$ cat src/rtl/uar_rx_fifo.sv
// uar_rx_fifo: receive-side character buffer behind the UART receiver.
// Captures one character per rising edge of RxDone into a circular FIFO.
// Presents the oldest character on a first-word-fall-through valid/ready
// port. Reports occupancy and a sticky overflow flag.
//
// Handshake: m_tvalid is high whenever the FIFO holds at least one byte, and
// m_tdata then shows the oldest byte. A byte is transferred (popped) on every
// rising Clk edge where m_tvalid & m_tready. While m_tvalid & ~m_tready,
// m_tdata and m_tvalid hold. m_tvalid never depends combinationally on
// m_tready.
module uar_rx_fifo #(
  parameter int ADDR_W = 4,
  parameter int DATA_W = 8
) (
  input  logic              Clk,
  input  logic              Rst,
  input  logic              RxDone,
  input  logic [DATA_W-1:0] RxData,
  output logic [DATA_W-1:0] m_tdata,
  output logic              m_tvalid,
  input  logic              m_tready,
  output logic [ADDR_W:0]   Count,
  output logic              Full,
  output logic              Empty,
  output logic              Overflow,
  input  logic              OvfClr
);

  localparam int              DEPTH    = 2 ** ADDR_W;
  localparam logic [ADDR_W:0] FULL_CNT = (ADDR_W + 1)'(DEPTH);
  localparam logic [ADDR_W:0] CNT_ONE  = (ADDR_W + 1)'(1);
  localparam logic [ADDR_W-1:0] PTR_ONE = ADDR_W'(1);

  logic [DATA_W-1:0] mem_q [DEPTH];

  logic              done_q, done_d;
  logic [ADDR_W-1:0] wr_ptr_q, wr_ptr_d;
  logic [ADDR_W-1:0] rd_ptr_q, rd_ptr_d;
  logic [ADDR_W:0]   count_q, count_d;
  logic              ovf_q, ovf_d;

  logic push;
  logic pop;
  logic accept;
  logic drop;

  // Status comes straight from the occupancy register; the pointers are never compared.
  assign Count    = count_q;
  assign Full     = (count_q == FULL_CNT);
  assign Empty    = (count_q == '0);
  assign Overflow = ovf_q;
  assign m_tvalid = ~Empty;
  assign m_tdata  = m_tvalid ? mem_q[rd_ptr_q] : '0;

  // Edge detect on the strobe, handshake decode, and accept/drop decision.
  always_comb begin
    push   = RxDone & ~done_q;
    pop    = m_tvalid & m_tready;
    // A full FIFO still takes a byte when the head leaves in the same cycle.
    accept = push & (~Full | pop);
    drop   = push & Full & ~pop;
  end

  // Next-state for the edge detector, pointers, occupancy and overflow flag.
  always_comb begin
    done_d   = RxDone;
    wr_ptr_d = wr_ptr_q;
    rd_ptr_d = rd_ptr_q;
    count_d  = count_q;
    ovf_d    = ovf_q;

    if (accept) begin
      wr_ptr_d = wr_ptr_q + PTR_ONE;
    end
    if (pop) begin
      rd_ptr_d = rd_ptr_q + PTR_ONE;
    end

    if (accept && !pop) begin
      count_d = count_q + CNT_ONE;
    end else if (pop && !accept) begin
      count_d = count_q - CNT_ONE;
    end

    // A drop in the same cycle as a clear leaves the flag set.
    if (drop) begin
      ovf_d = 1'b1;
    end else if (OvfClr) begin
      ovf_d = 1'b0;
    end
  end

  // Control registers; reset empties the FIFO in a single cycle.
  always_ff @(posedge Clk) begin
    if (Rst) begin
      done_q   <= 1'b0;
      wr_ptr_q <= '0;
      rd_ptr_q <= '0;
      count_q  <= '0;
      ovf_q    <= 1'b0;
    end else begin
      done_q   <= done_d;
      wr_ptr_q <= wr_ptr_d;
      rd_ptr_q <= rd_ptr_d;
      count_q  <= count_d;
      ovf_q    <= ovf_d;
    end
  end

  // Storage array; contents are not reset, and a write is suppressed during reset.
  always_ff @(posedge Clk) begin
    if (!Rst && accept) begin
      mem_q[wr_ptr_q] <= RxData;
    end
  end

endmodule

$ cat config.mk
export PLATFORM = ihp-sg13g2
export DESIGN_NAME = uar_rx_fifo
export DESIGN_NICKNAME = d
export VERILOG_FILES = /design/src/rtl/uar_rx_fifo.sv
export SDC_FILE = /design/constraint.sdc
export NUM_CORES = 1
export LEC_CHECK = 0
export BUFFER_PORTS_ARGS = -buffer_cell sg13g2_buf_2
export CAP_MARGIN = 20
export CELL_PAD_IN_SITES_DETAIL_PLACEMENT = 0
export CELL_PAD_IN_SITES_GLOBAL_PLACEMENT = 1
export CORE_MARGIN = 20
export CORE_UTILIZATION = 40
export DETAILED_ROUTE_END_ITERATION = 8
export PLACE_DENSITY_LB_ADDON = 0.1
export SLEW_MARGIN = 40
export SYNTH_ARGS = -nofsm -noshare
export SYNTH_HDL_FRONTEND = slang
export SYNTH_SLANG_ARGS = --single-unit
$ cat constraint.sdc
create_clock -name Clk -period 1.7 [get_ports Clk]
set_input_delay 0.255 -clock Clk [delete_from_list [all_inputs] [get_ports Clk]]
set_output_delay 0.255 -clock Clk [all_outputs]
set_load 0.05 [all_outputs]
==> metrics.md, run 1 <==
| Metric | Value |
|---|---|
| Clock Skews | `7.86 ps` |
| Vias in the first global route | `4875` |
| # fillers | `between 1500 and 2000` |
| Setup TNS | `0 ps` |
| CTS sink cnt | `around 150` |
| Largest stage delay on the critical path | `230 ps` |
| Die Area | `47400 µm²` |
| Die Y-Extent | `roughly 220 µm` |
| Final setup viols | `0` |
| CTS H-tree lvls | `5` |
| Final min period | `~1700 ps` |
| CP required | `1440 ps` |
| Crit path max fanout | `8` |
| Placed cells | `680` |
| Max-fanout violation count | `1` |
| LEAKAGE | `1050 nW` |
| Crit path capture type | `output pin` |
| Share of the synthesized area in the top cell type | `0.570` |
| CP arrival | `between 1000 and 1500 ps` |
| Vias | `roughly 4200` |
| Share of layout cells above drive strength 1 | `0.155` |
| Post-synth top area cell | `dfrbpq_1` |
| Residual DRC | `0` |
| Total CTS buffers | `slightly below 50` |
| Total grt overflow | `0` |
| Clock-pin slew on the worst setup and hold paths | `about 30 ps` |
| FF+latch count, synth | `147` |
| Worst vdd ir | `~6.8 mV` |
| CP max-delay cell | `mux4_1` |
| Synth top area cells | `dfrbpq_1, mux2_1, mux4_1` |
| Max Slew Vio Count | `0` |
| Post-DR vias/cell | `around 5.6` |
| Area grow syn2layout | `25.2%` |
| WP buf/inv | `2` |
| IO buf count | `29` |
| CTS tree | `built` |
| Largest net degree at the start of global routing | `17` |
| DR pass1 iterations | `4` |
| DRT iter0 DRCs | `between 100 and 150` |
| GRT Util Overall | `0.0656` |
| Worst skew pair latency | `approximately 370 ps` |
| Die W | `approximately 220 µm` |
| Worst Hold Class | `input port to flop` |
| Measured slew at the worst slew-check pin | `619 ps` |
| PwrDens | `between 600 and 700 nW/µm²` |
| Final worst path period share | `0.986` |
| Tap Cells | `0` |
| Critical path class | `flop to output pin` |
| Hold Fails Final Rpt | `0` |
| Post-Synthesis Cells | `about 500` |
| Top-Level Pins | `30` |
| Starting Density | `0.409` |
| Reg area | `between 7000 and 8000 µm²` |
| Fin cells | `749` |
| Unrepaired setup endpoints after global routing | `yes` |
| Global-route wire length before repair | `between 30 and 40 mm` |
| Clock buffer depth | `3` |
| Cell Rows | `46` |
| Crit path max-delay family | `multiplexers` |
| Ys Warns | `1` |
| Failing checks | `fanout limit` |
| Post-route ant nets | `0` |
| Synth unique cells | `28` |
| Cell chain of the critical path | `buf_8, mux4_1, mux2_1, o21ai_1, a21oi_1, buf_4` |
| Status | `finished with violations` |
| Maxcap violations | `0` |
| Post-synthesis sequential area ratio | `0.570` |
| Post-Syn Area | `12600 µm²` |
| Initial antenna violation count | `0` |
| CTS root buf | `buf_8` |
| Fmax | `slightly below 600 MHz` |
| Worst setup SP type | `flop` |
| NumNets Final | `~750` |
| Max_slew headroom | `0.753` |
| Final wirelength | `~22 mm` |
| WL/cell | `between 20 and 30 µm` |
| Fin area | `15800 µm²` |
| Cell area after placement | `between 10000 and 15000 µm²` |
| Final Wtd Congestion | `approximately 0.48` |
| Design Power | `approximately 11 mW` |
| ANT cells | `0` |
| Hpwl dp | `~16 mm` |
| Core area | `slightly above 30000 µm²` |
| Area taken by multi-input logic gates | `between 4000 and 5000 µm²` |
| Syn Area/Cell | `25.1 µm²` |
==> sequential cells by signal, summed over array words and instances (netlist names), named ones only <==
name and flops:
mem_q 128, Count 5, rd_ptr_q 4, wr_ptr_q 4
Overflow 1, done_q 1
==> cells in the final DEF (no fill, tap or decap) <==
cell,synthesis,routed
a21oi_1,12,9
a21oi_2,0,3
a22oi_1,3,3
and2_1,2,2
and4_1,1,1
buf_1,31,39
buf_16,0,16
buf_2,17,31
buf_4,5,10
buf_8,3,47
dfrbpq_1,147,142
dfrbpq_2,0,5
inv_1,5,18
inv_4,0,1
mux2_1,137,137
mux4_1,32,32
nand2_1,12,12
nand2b_1,11,11
nand3_1,9,9
nand4_1,4,4
nor2_1,27,26
nor2_2,0,1
nor2b_1,3,3
nor3_1,6,6
nor3_2,1,1
nor4_1,1,1
nor4_2,1,1
o21ai_1,17,17
or4_1,2,2
tiehi,1,147
xnor2_1,4,4
xor2_1,8,8
==> cell families (layout without fill, tap and decap cells) <==
group,count (synthesis),count (layout),synth area share
buf+inv,62,162,0.0441
flops,147,147,0.570
compound gates,32,32,0.0234
other cells,1,147,0.000574
simple gates,80,80,0.0554
xor+xnor,12,12,0.0138
mux,169,169,0.293
==> through the flow <==
step,hold WS (ps),utilization,worst slack [ps]
finish,59.0,0.512,24.0
detailed placement,311,0.452,87.7
global placement,308,0.452,108
floorplan,299,-,63.9
global route,38.5,0.512,-111
CTS,40.8,0.509,-40.1
==> cell usage after synthesis <==
library cell  number
inv_1              5
nor4_1             1
nand2_1           12
buf_2             17
tiehi              1
xor2_1             8
nand3_1            9
or4_1              2
nor2_1            27
a22oi_1            3
nor4_2             1
a21oi_1           12
nor2b_1            3
and2_1             2
buf_1             31
xnor2_1            4
inv_2              1
nor3_1             6
mux2_1           137
buf_4              5
dfrbpq_1         147
o21ai_1           17
nor3_2             1
and4_1             1
mux4_1            32
buf_8              3
nand2b_1          11
nand4_1            4
==> routing by layer <==
metal	track usage	wire, µm
Metal2	0.149	11500
Metal3	0.116	10700
Metal5	0	0
Metal4	0	224
==> area by class of cell <==
cell class                 count  share of cell area
clock buffer                  49              0.0950
clock inverter                13             0.00447
inverter                       6             0.00241
multi-input combinational    293               0.309
sequential                   147               0.456
tie                          147              0.0674
timing repair buffer          94              0.0657
==> path summary, 6_finish.rpt <==
check,slack (ps),startpoint,endpoint,cells past startpoint
max,20,flop,m_tdata[4],6
min,60,RxDone,done_q$_SDFF_PP0_,2
max reg2reg,210,wr_ptr_q[2]$_SDFFE_PP0P_,mem_q[4][4]$_DFFE_PP_,4
min reg2reg,310,mem_q[12][0]$_DFFE_PP_,mem_q[12][0]$_DFFE_PP_,1
==> worst reg2reg max path, stage by stage, from the launching register on <==
cell	delay, ps
dfrbpq_1	210
inv_1	90
nor3_1	240
nand3_1	580
mux2_1	250
==> what timing repair did <==
item                                    4_1_cts  5_1_grt
resized for setup                            26       12
endpoints found under the setup margin        8       14
pin swaps                                     4        5
hold buffers                                  0        0
setup buffers                                 3        4
cloned                                        0        0
==> report_power, final <==
group          internal (mW)  switching, mW
clock                   2.81           1.22
combinational          0.788          0.961
sequential              5.09          0.143
No activity file was read; power rests on OpenSTA's default activity.
==> run 2: changes to the inputs <==
--- a/config.mk
+++ b/config.mk
@@ -15,2 +15,3 @@
 export PLACE_DENSITY_LB_ADDON = 0.1
+export SETUP_SLACK_MARGIN = 0.02
 export SLEW_MARGIN = 40
--- a/constraint.sdc
+++ b/constraint.sdc
@@ -3,2 +3,2 @@
 set_output_delay 0.255 -clock Clk [all_outputs]
-set_load 0.05 [all_outputs]
+set_load 0.1 [all_outputs]
==> run 2 against run 1 <==
Compared with the run above: the run ends with fanout limit, setup timing unresolved; setup slack worse by 80 ps; final cell count increased by 1.3%; fmax shrank 4.6%; via count grew 2.9%; non-clock buffer count is 10 higher; highest routed layer is now Metal5; critical path depth increased by 1; core utilization up 1.9 points; wire length up 4.0%; combinational power increased by 50%; design area up 3.7%.
==> metrics.md, run 2 (synthesized netlist as in run 1, its figures left out) <==
| Metric | Value |
|---|---|
| Tap Cells | `0` |
| Reg2Reg Capture Point | `mem_q[11][7]$_DFFE_PP_` |
| DR pass1 iterations | `4` |
| Cell area after placement | `14400 µm²` |
| WHS Endpoint | `done_q$_SDFF_PP0_` |
| Die Y-Extent | `218 µm` |
| Worst vdd ir | `16.4 mV` |
| Final core occ | `0.531` |
| Cell Rows | `46` |
| Final min period | `about 1800 ps` |
| Clock buffer depth | `3` |
| Max-fanout violation count | `1` |
| Post-DR vias/cell | `5.68` |
| Measured slew at the worst slew-check pin | `517 ps` |
| CTS root buf | `buf_8` |
| CTS sink cnt | `147` |
| LEAKAGE | `around 1000 nW` |
| Failing checks | `fanout limit, setup timing` |
| Worst Hold Class | `input port to flop` |
| CP required | `1440 ps` |
| Maxcap violations | `0` |
| Hpwl dp | `16.7 mm` |
| Core area | `approximately 31000 µm²` |
| Hold Crit Start | `RxDone` |
| Unrepaired setup endpoints after global routing | `yes` |
| Fmax | `569 MHz` |
| Hold Fails Final Rpt | `0` |
| Top-Level Pins | `30` |
| NumNets Final | `roughly 760` |
| Global-route wire length before repair | `between 30 and 40 mm` |
| CP arrival | `1500 ps` |
| Setup TNS | `-148 ps` |
| Post-route ant nets | `0` |
| Clock-pin slew on the worst setup and hold paths | `30 ps` |
| Reg-to-reg slack, setup | `approximately 170 ps` |
| Total grt overflow | `0` |
| Vias | `~4300` |
| Hold_buf cts | `0` |
| Max_slew headroom | `0.794` |
| Share of layout cells above drive strength 1 | `0.175` |
| Total CTS buffers | `a little under 50` |
| Status | `finished with violations` |
| Vias in the first global route | `~4800` |
| Residual DRC | `0` |
| Final setup viols | `5` |
| CP max-delay cell | `dfrbpq_2` |
| Die Area | `47400 µm²` |
| Most common cell after layout, fill and taps aside | `tiehi` |
| PwrDens | `a little over 700 nW/µm²` |
| IO buf count | `29` |
| Worst skew pair latency | `370 ps` |
| DRT iter0 DRCs | `around 150` |
| Depth of the worst register-to-register path | `6` |
| Crit path max fanout | `3` |
| Cell chain of the critical path | `buf_16, buf_16, mux4_1, mux2_2, o21ai_1, a21oi_2, buf_16` |
| Area grow syn2layout | `29.8%` |
| Commonest non-fill, non-tap cells in the layout | `tiehi, dfrbpq_1, mux2_1` |
| Clock Skews | `around 3.2 ps` |
| Worst R2R Start | `Count[1]$_SDFFE_PP0P_` |
| Place WS | `38.5 ps` |
| CTS H-tree lvls | `5` |
| CP dominant cell by count | `buf_16` |
| ANT cells | `0` |
| CTS tree | `built` |
| WL/cell | `30.8 µm` |
| Largest net degree at the start of global routing | `17` |
| Final worst path period share | `1.03` |
| Largest Register | `mem_q` |
| Critical path class | `flop to output pin` |
| Die W | `between 200 and 250 µm` |
| Initial antenna violation count | `0` |
| Starting Density | `0.409` |
| Max Slew Vio Count | `0` |
| Final Wtd Congestion | `around 0.48` |
| Final wirelength | `about 23 mm` |
| Worst setup SP type | `flop` |
| Largest register FFs | `128` |
| Hold path cells | `2` |
| GRT Util Overall | `0.0678` |
| Fin area | `between 15000 and 20000 µm²` |
| Fin worst setup slack | `-56.4 ps` |
| Crit path capture type | `output pin` |
| Largest stage delay on the critical path | `roughly 240 ps` |
## run 2: changes by cell type in the layout (fill, tap and decap cells not counted), moves of 3 or more
cell      previous run  this run
buf_4               10         3
buf_1               39        42
a21oi_1              9         4
buf_16              16        30
dfrbpq_2             5         8
a21oi_2              3         8
dfrbpq_1           142       139
## run 2: worst max path at each step
| stage | to | cells past startpoint | start | slack (ps) |
|---|---|---|---|---|
| global placement | mem_q[11][4]$_DFFE_PP_ | 6 | Count[0]$_SDFFE_PP0P_ | 60 |
| CTS | m_tdata[7] | 7 | flop | -120 |
| detailed placement | mem_q[11][7]$_DFFE_PP_ | 6 | Count[0]$_SDFFE_PP0P_ | 40 |
| global route | m_tdata[7] | 7 | flop | -180 |
| floorplan | m_tdata[0] | 7 | Count[0]$_SDFFE_PP0P_ | -140 |
| finish | m_tdata[4] | 7 | flop | -60 |
## run 2: worst max-delay path, delay by kind of cell (launching register included)
| family | cells | cell delay, ps |
|---|---|---|
| mux | 2 | 390 |
| buf+inv | 3 | 290 |
| flops | 1 | 240 |
| compound gates | 2 | 220 |
## run 2: stage by stage
step	hold WS (ps)	std cells	power [mW]
4_1_cts	33.2	748	11.9
2_1_floorplan	299	649	6.90
3_5_place_dp	309	681	7.83
5_1_grt	28.8	759	12.3
6_report	51.5	759	11.9
3_3_place_gp	308	681	7.81
## run 2: metal layers
metal,routed length (µm),global-route usage,vias up,share of wire
Metal3,10900,0.116,29,0.47
Metal2,12300,0.159,1971,0.52
Metal4,151,0,2,0.0065
Metal5,39,0,-,0.0017
Metal1,-,-,2310,-
## run 2: area by class of cell
| cell class | count | area [µm²] |
|---|---|---|
| fillers | 1614 | 14500 |
| clock inverters | 13 | 70.8 |
| flip-flops and latches | 147 | 7220 |
| tie cells | 147 | 1070 |
| clock buffers | 49 | 1500 |
| repair buffers | 104 | 1580 |
| inverters | 6 | 45.4 |
| multi-input cells | 293 | 4930 |
## run 2: power breakdown
part,internal (mW),total [mW],switching (mW)
Clock,2.81,4.01,1.20
Combinational,1.18,2.62,1.45
Sequential,5.09,5.25,0.152
## run 2: what timing repair did
action                                 4_1_cts  5_1_grt
gates resized for setup                     20        8
pin swaps                                    5        5
setup endpoints to repair                    8       16
endpoints found under the hold margin        0        0
setup buffers                                5       11
==> run 3: changes to the inputs <==
TNS_END_PERCENT = 10   (was unset)
==> run 3 against run 2 <==
Compared with the run above: the flow still finishes with violations (fanout limit, setup timing); fmax is 2.1% lower; worst hold slack hardly changed; sequential share of layout area is 0.59 points higher; clock skew hardly changed; register-to-register slack better by 20 ps; critical endpoint unchanged; total power is 0.47% lower; die area stayed put; global-route usage hardly changed; first-iteration DRC count is 1.4% lower; largest power group unchanged.
==> metrics.md, run 3 (synthesized netlist as in run 1, its figures left out) <==
| Metric | Value |
|---|---|
| Commonest non-fill, non-tap cells in the layout | `tiehi, dfrbpq_1, mux2_1` |
| Die Y-Extent | `218 µm` |
| Grt Metal3 use | `0.116` |
| IO buf count | `29` |
| Tap Cells | `0` |
| Reg-to-reg slack, setup | `190 ps` |
| Hold Crit Start | `RxDone` |
| NumNets Final | `~750` |
| Worst R2R Start | `Count[0]$_SDFFE_PP0P_` |
| CP dominant cell by count | `buf_16` |
| Initial antenna violation count | `0` |
| Global-route wire length before repair | `35.5 mm` |
| Hold path cells | `2` |
| Top-Level Pins | `30` |
| Placed cells | `681` |
| Residual DRC | `0` |
| Status | `finished with violations` |
| Comb pwr share | `0.217` |
| Metal2 usage | `0.158` |
| Measured slew at the worst slew-check pin | `518 ps` |
| Starting Density | `0.409` |
| Depth of the worst register-to-register path | `6` |
| Worst skew pair latency | `370 ps` |
| Max_slew headroom | `0.794` |
| CTS sink cnt | `between 100 and 150` |
| WL/cell | `around 31 µm` |
| Cell Rows | `46` |
| Power share of the sequential group | `0.444` |
| WP buf/inv | `3` |
| Failing checks | `fanout limit, setup timing` |
| GRT Util Overall | `0.0675` |
| LEAKAGE | `between 1000 and 1500 nW` |
| Setup TNS | `-207 ps` |
| Core area | `just over 30000 µm²` |
| Max-fanout violation count | `1` |
| Vias | `about 4300` |
| Max Slew Vio Count | `0` |
| Metal4 Use GR | `0` |
| Reg2Reg Capture Point | `mem_q[11][7]$_DFFE_PP_` |
| Largest Register | `mem_q` |
| Cell chain of the critical path | `buf_16, buf_8, mux4_1, mux2_1, o21ai_1, a21oi_2, buf_16` |
| Final setup viols | `5` |
| WHS Endpoint | `done_q$_SDFF_PP0_` |
| Post-route ant nets | `0` |
| Fin worst setup slack | `-93.3 ps` |
| Fin area | `16200 µm²` |
| Crit path max-delay family | `multiplexers` |
| Critical path class | `flop to output pin` |
| CTS H-tree lvls | `5` |
| WHS | `51.5 ps` |
| DRT iter0 DRCs | `between 100 and 150` |
| Largest stage delay on the critical path | `240 ps` |
| Design Power | `11.8 mW` |
| Fin cells | `~750` |
| Cell area after placement | `roughly 14000 µm²` |
| Hpwl dp | `16.7 mm` |
| Net Sw Frac | `0.235` |
| Crit path max fanout | `4` |
| Final wirelength | `23.1 mm` |
| Hold Fails Final Rpt | `0` |
| Unrepaired setup endpoints after global routing | `yes` |
| Worst setup SP type | `flop` |
| CTS tree | `built` |
| Clock-pin slew on the worst setup and hold paths | `30 ps` |
| Hold_buf cts | `0` |
| Pint | `around 9 mW` |
| Clock power share | `0.339` |
| Clock buffer depth | `3` |
| Worst vdd ir | `about 16 mV` |
| Most Crowded Layer GR | `Metal2` |
| Die W | `about 220 µm` |
| Share of layout cells above drive strength 1 | `0.173` |
| Maxcap violations | `0` |
| Worst Hold Class | `input port to flop` |
| Clock Skews | `3.24 ps` |
| Total grt overflow | `0` |
| PwrDens | `approximately 730 nW/µm²` |
| Final min period | `approximately 1800 ps` |
| Crit path capture type | `output pin` |
| CP required | `approximately 1400 ps` |
| CP max-delay cell | `dfrbpq_2` |
| CP arrival | `1540 ps` |
| Largest register FFs | `approximately 130` |
| Final Wtd Congestion | `around 0.48` |
| Die Area | `around 47000 µm²` |
| Vias in the first global route | `around 4700` |
| Total CTS buffers | `slightly below 50` |
| Area grow syn2layout | `28.1%` |
| CTS root buf | `buf_8` |
| ANT cells | `0` |
| Fmax | `between 500 and 600 MHz` |
| Most common cell after layout, fill and taps aside | `tiehi` |
| NetSw | `~2.8 mW` |
| DR pass1 iterations | `4` |
| Post-DR vias/cell | `about 5.7` |
| Final worst path period share | `1.05` |
| Largest net degree at the start of global routing | `17` |
-- run 3: cell types whose count changed in the layout (fill, tap and decap cells not counted), sizes merged --
cell,delta
buf,-14
-- run 3: area by class of cell --
class                   instances  area [µm²]
clock inverters                13        70.8
inverters                       6        45.4
fillers                      1632       14700
tie cells                     147        1070
flip-flops and latches        147        7220
multi-input cells             293        4930
repair buffers                 90        1370
clock buffers                  49        1500
-- run 3: metrics by stage --
step | utilization | setup slack (ps)
final | 0.525 | -93.3
after floorplan | - | -135
after detailed placement | 0.467 | 38.5
after global placement | 0.467 | 61.8
after global routing | 0.525 | -176
after CTS | 0.524 | -113
-- run 3: worst max-delay path by stage --
stage	depth (start not counted)	to	slack [ps]
2_1_floorplan	7	m_tdata[0]	-140
3_3_place_gp	6	mem_q[11][4]$_DFFE_PP_	60
3_5_place_dp	6	mem_q[11][7]$_DFFE_PP_	40
4_1_cts	7	m_tdata[7]	-110
5_1_grt	7	m_tdata[7]	-180
6_report	7	m_tdata[4]	-90
-- run 3: repair_timing --
item                       CTS  global route
setup buffers                2             0
pin swaps                    4             2
setup endpoints to repair    8            16
resized for setup           17             4
-- run 3: power by group through the flow --
stage	combinational [mW]	clock [mW]	sequential (mW)
final	2.57	4.01	5.25
after CTS	2.60	4.07	5.25
after detailed placement	2.54	0	5.29
after global routing	2.71	4.24	5.28
after global placement	2.53	0	5.28
after floorplan	1.57	0	5.33
-- run 3: layer usage --
| layer | vias up | wire length [µm] |
|---|---|---|
| Metal1 | 2283 | - |
| Metal5 | - | 6 |
| Metal4 | 2 | 120 |
| Metal3 | 31 | 10900 |
| Metal2 | 1934 | 12100 |
-- run 3: worst register-to-register path, stage by stage (launching register included) --
cell and delay (ps):
dfrbpq_2 220, nor4_2 200, nand3_1 300, nand4_1 140, buf_1 110, nand2b_2 210, mux2_1 210
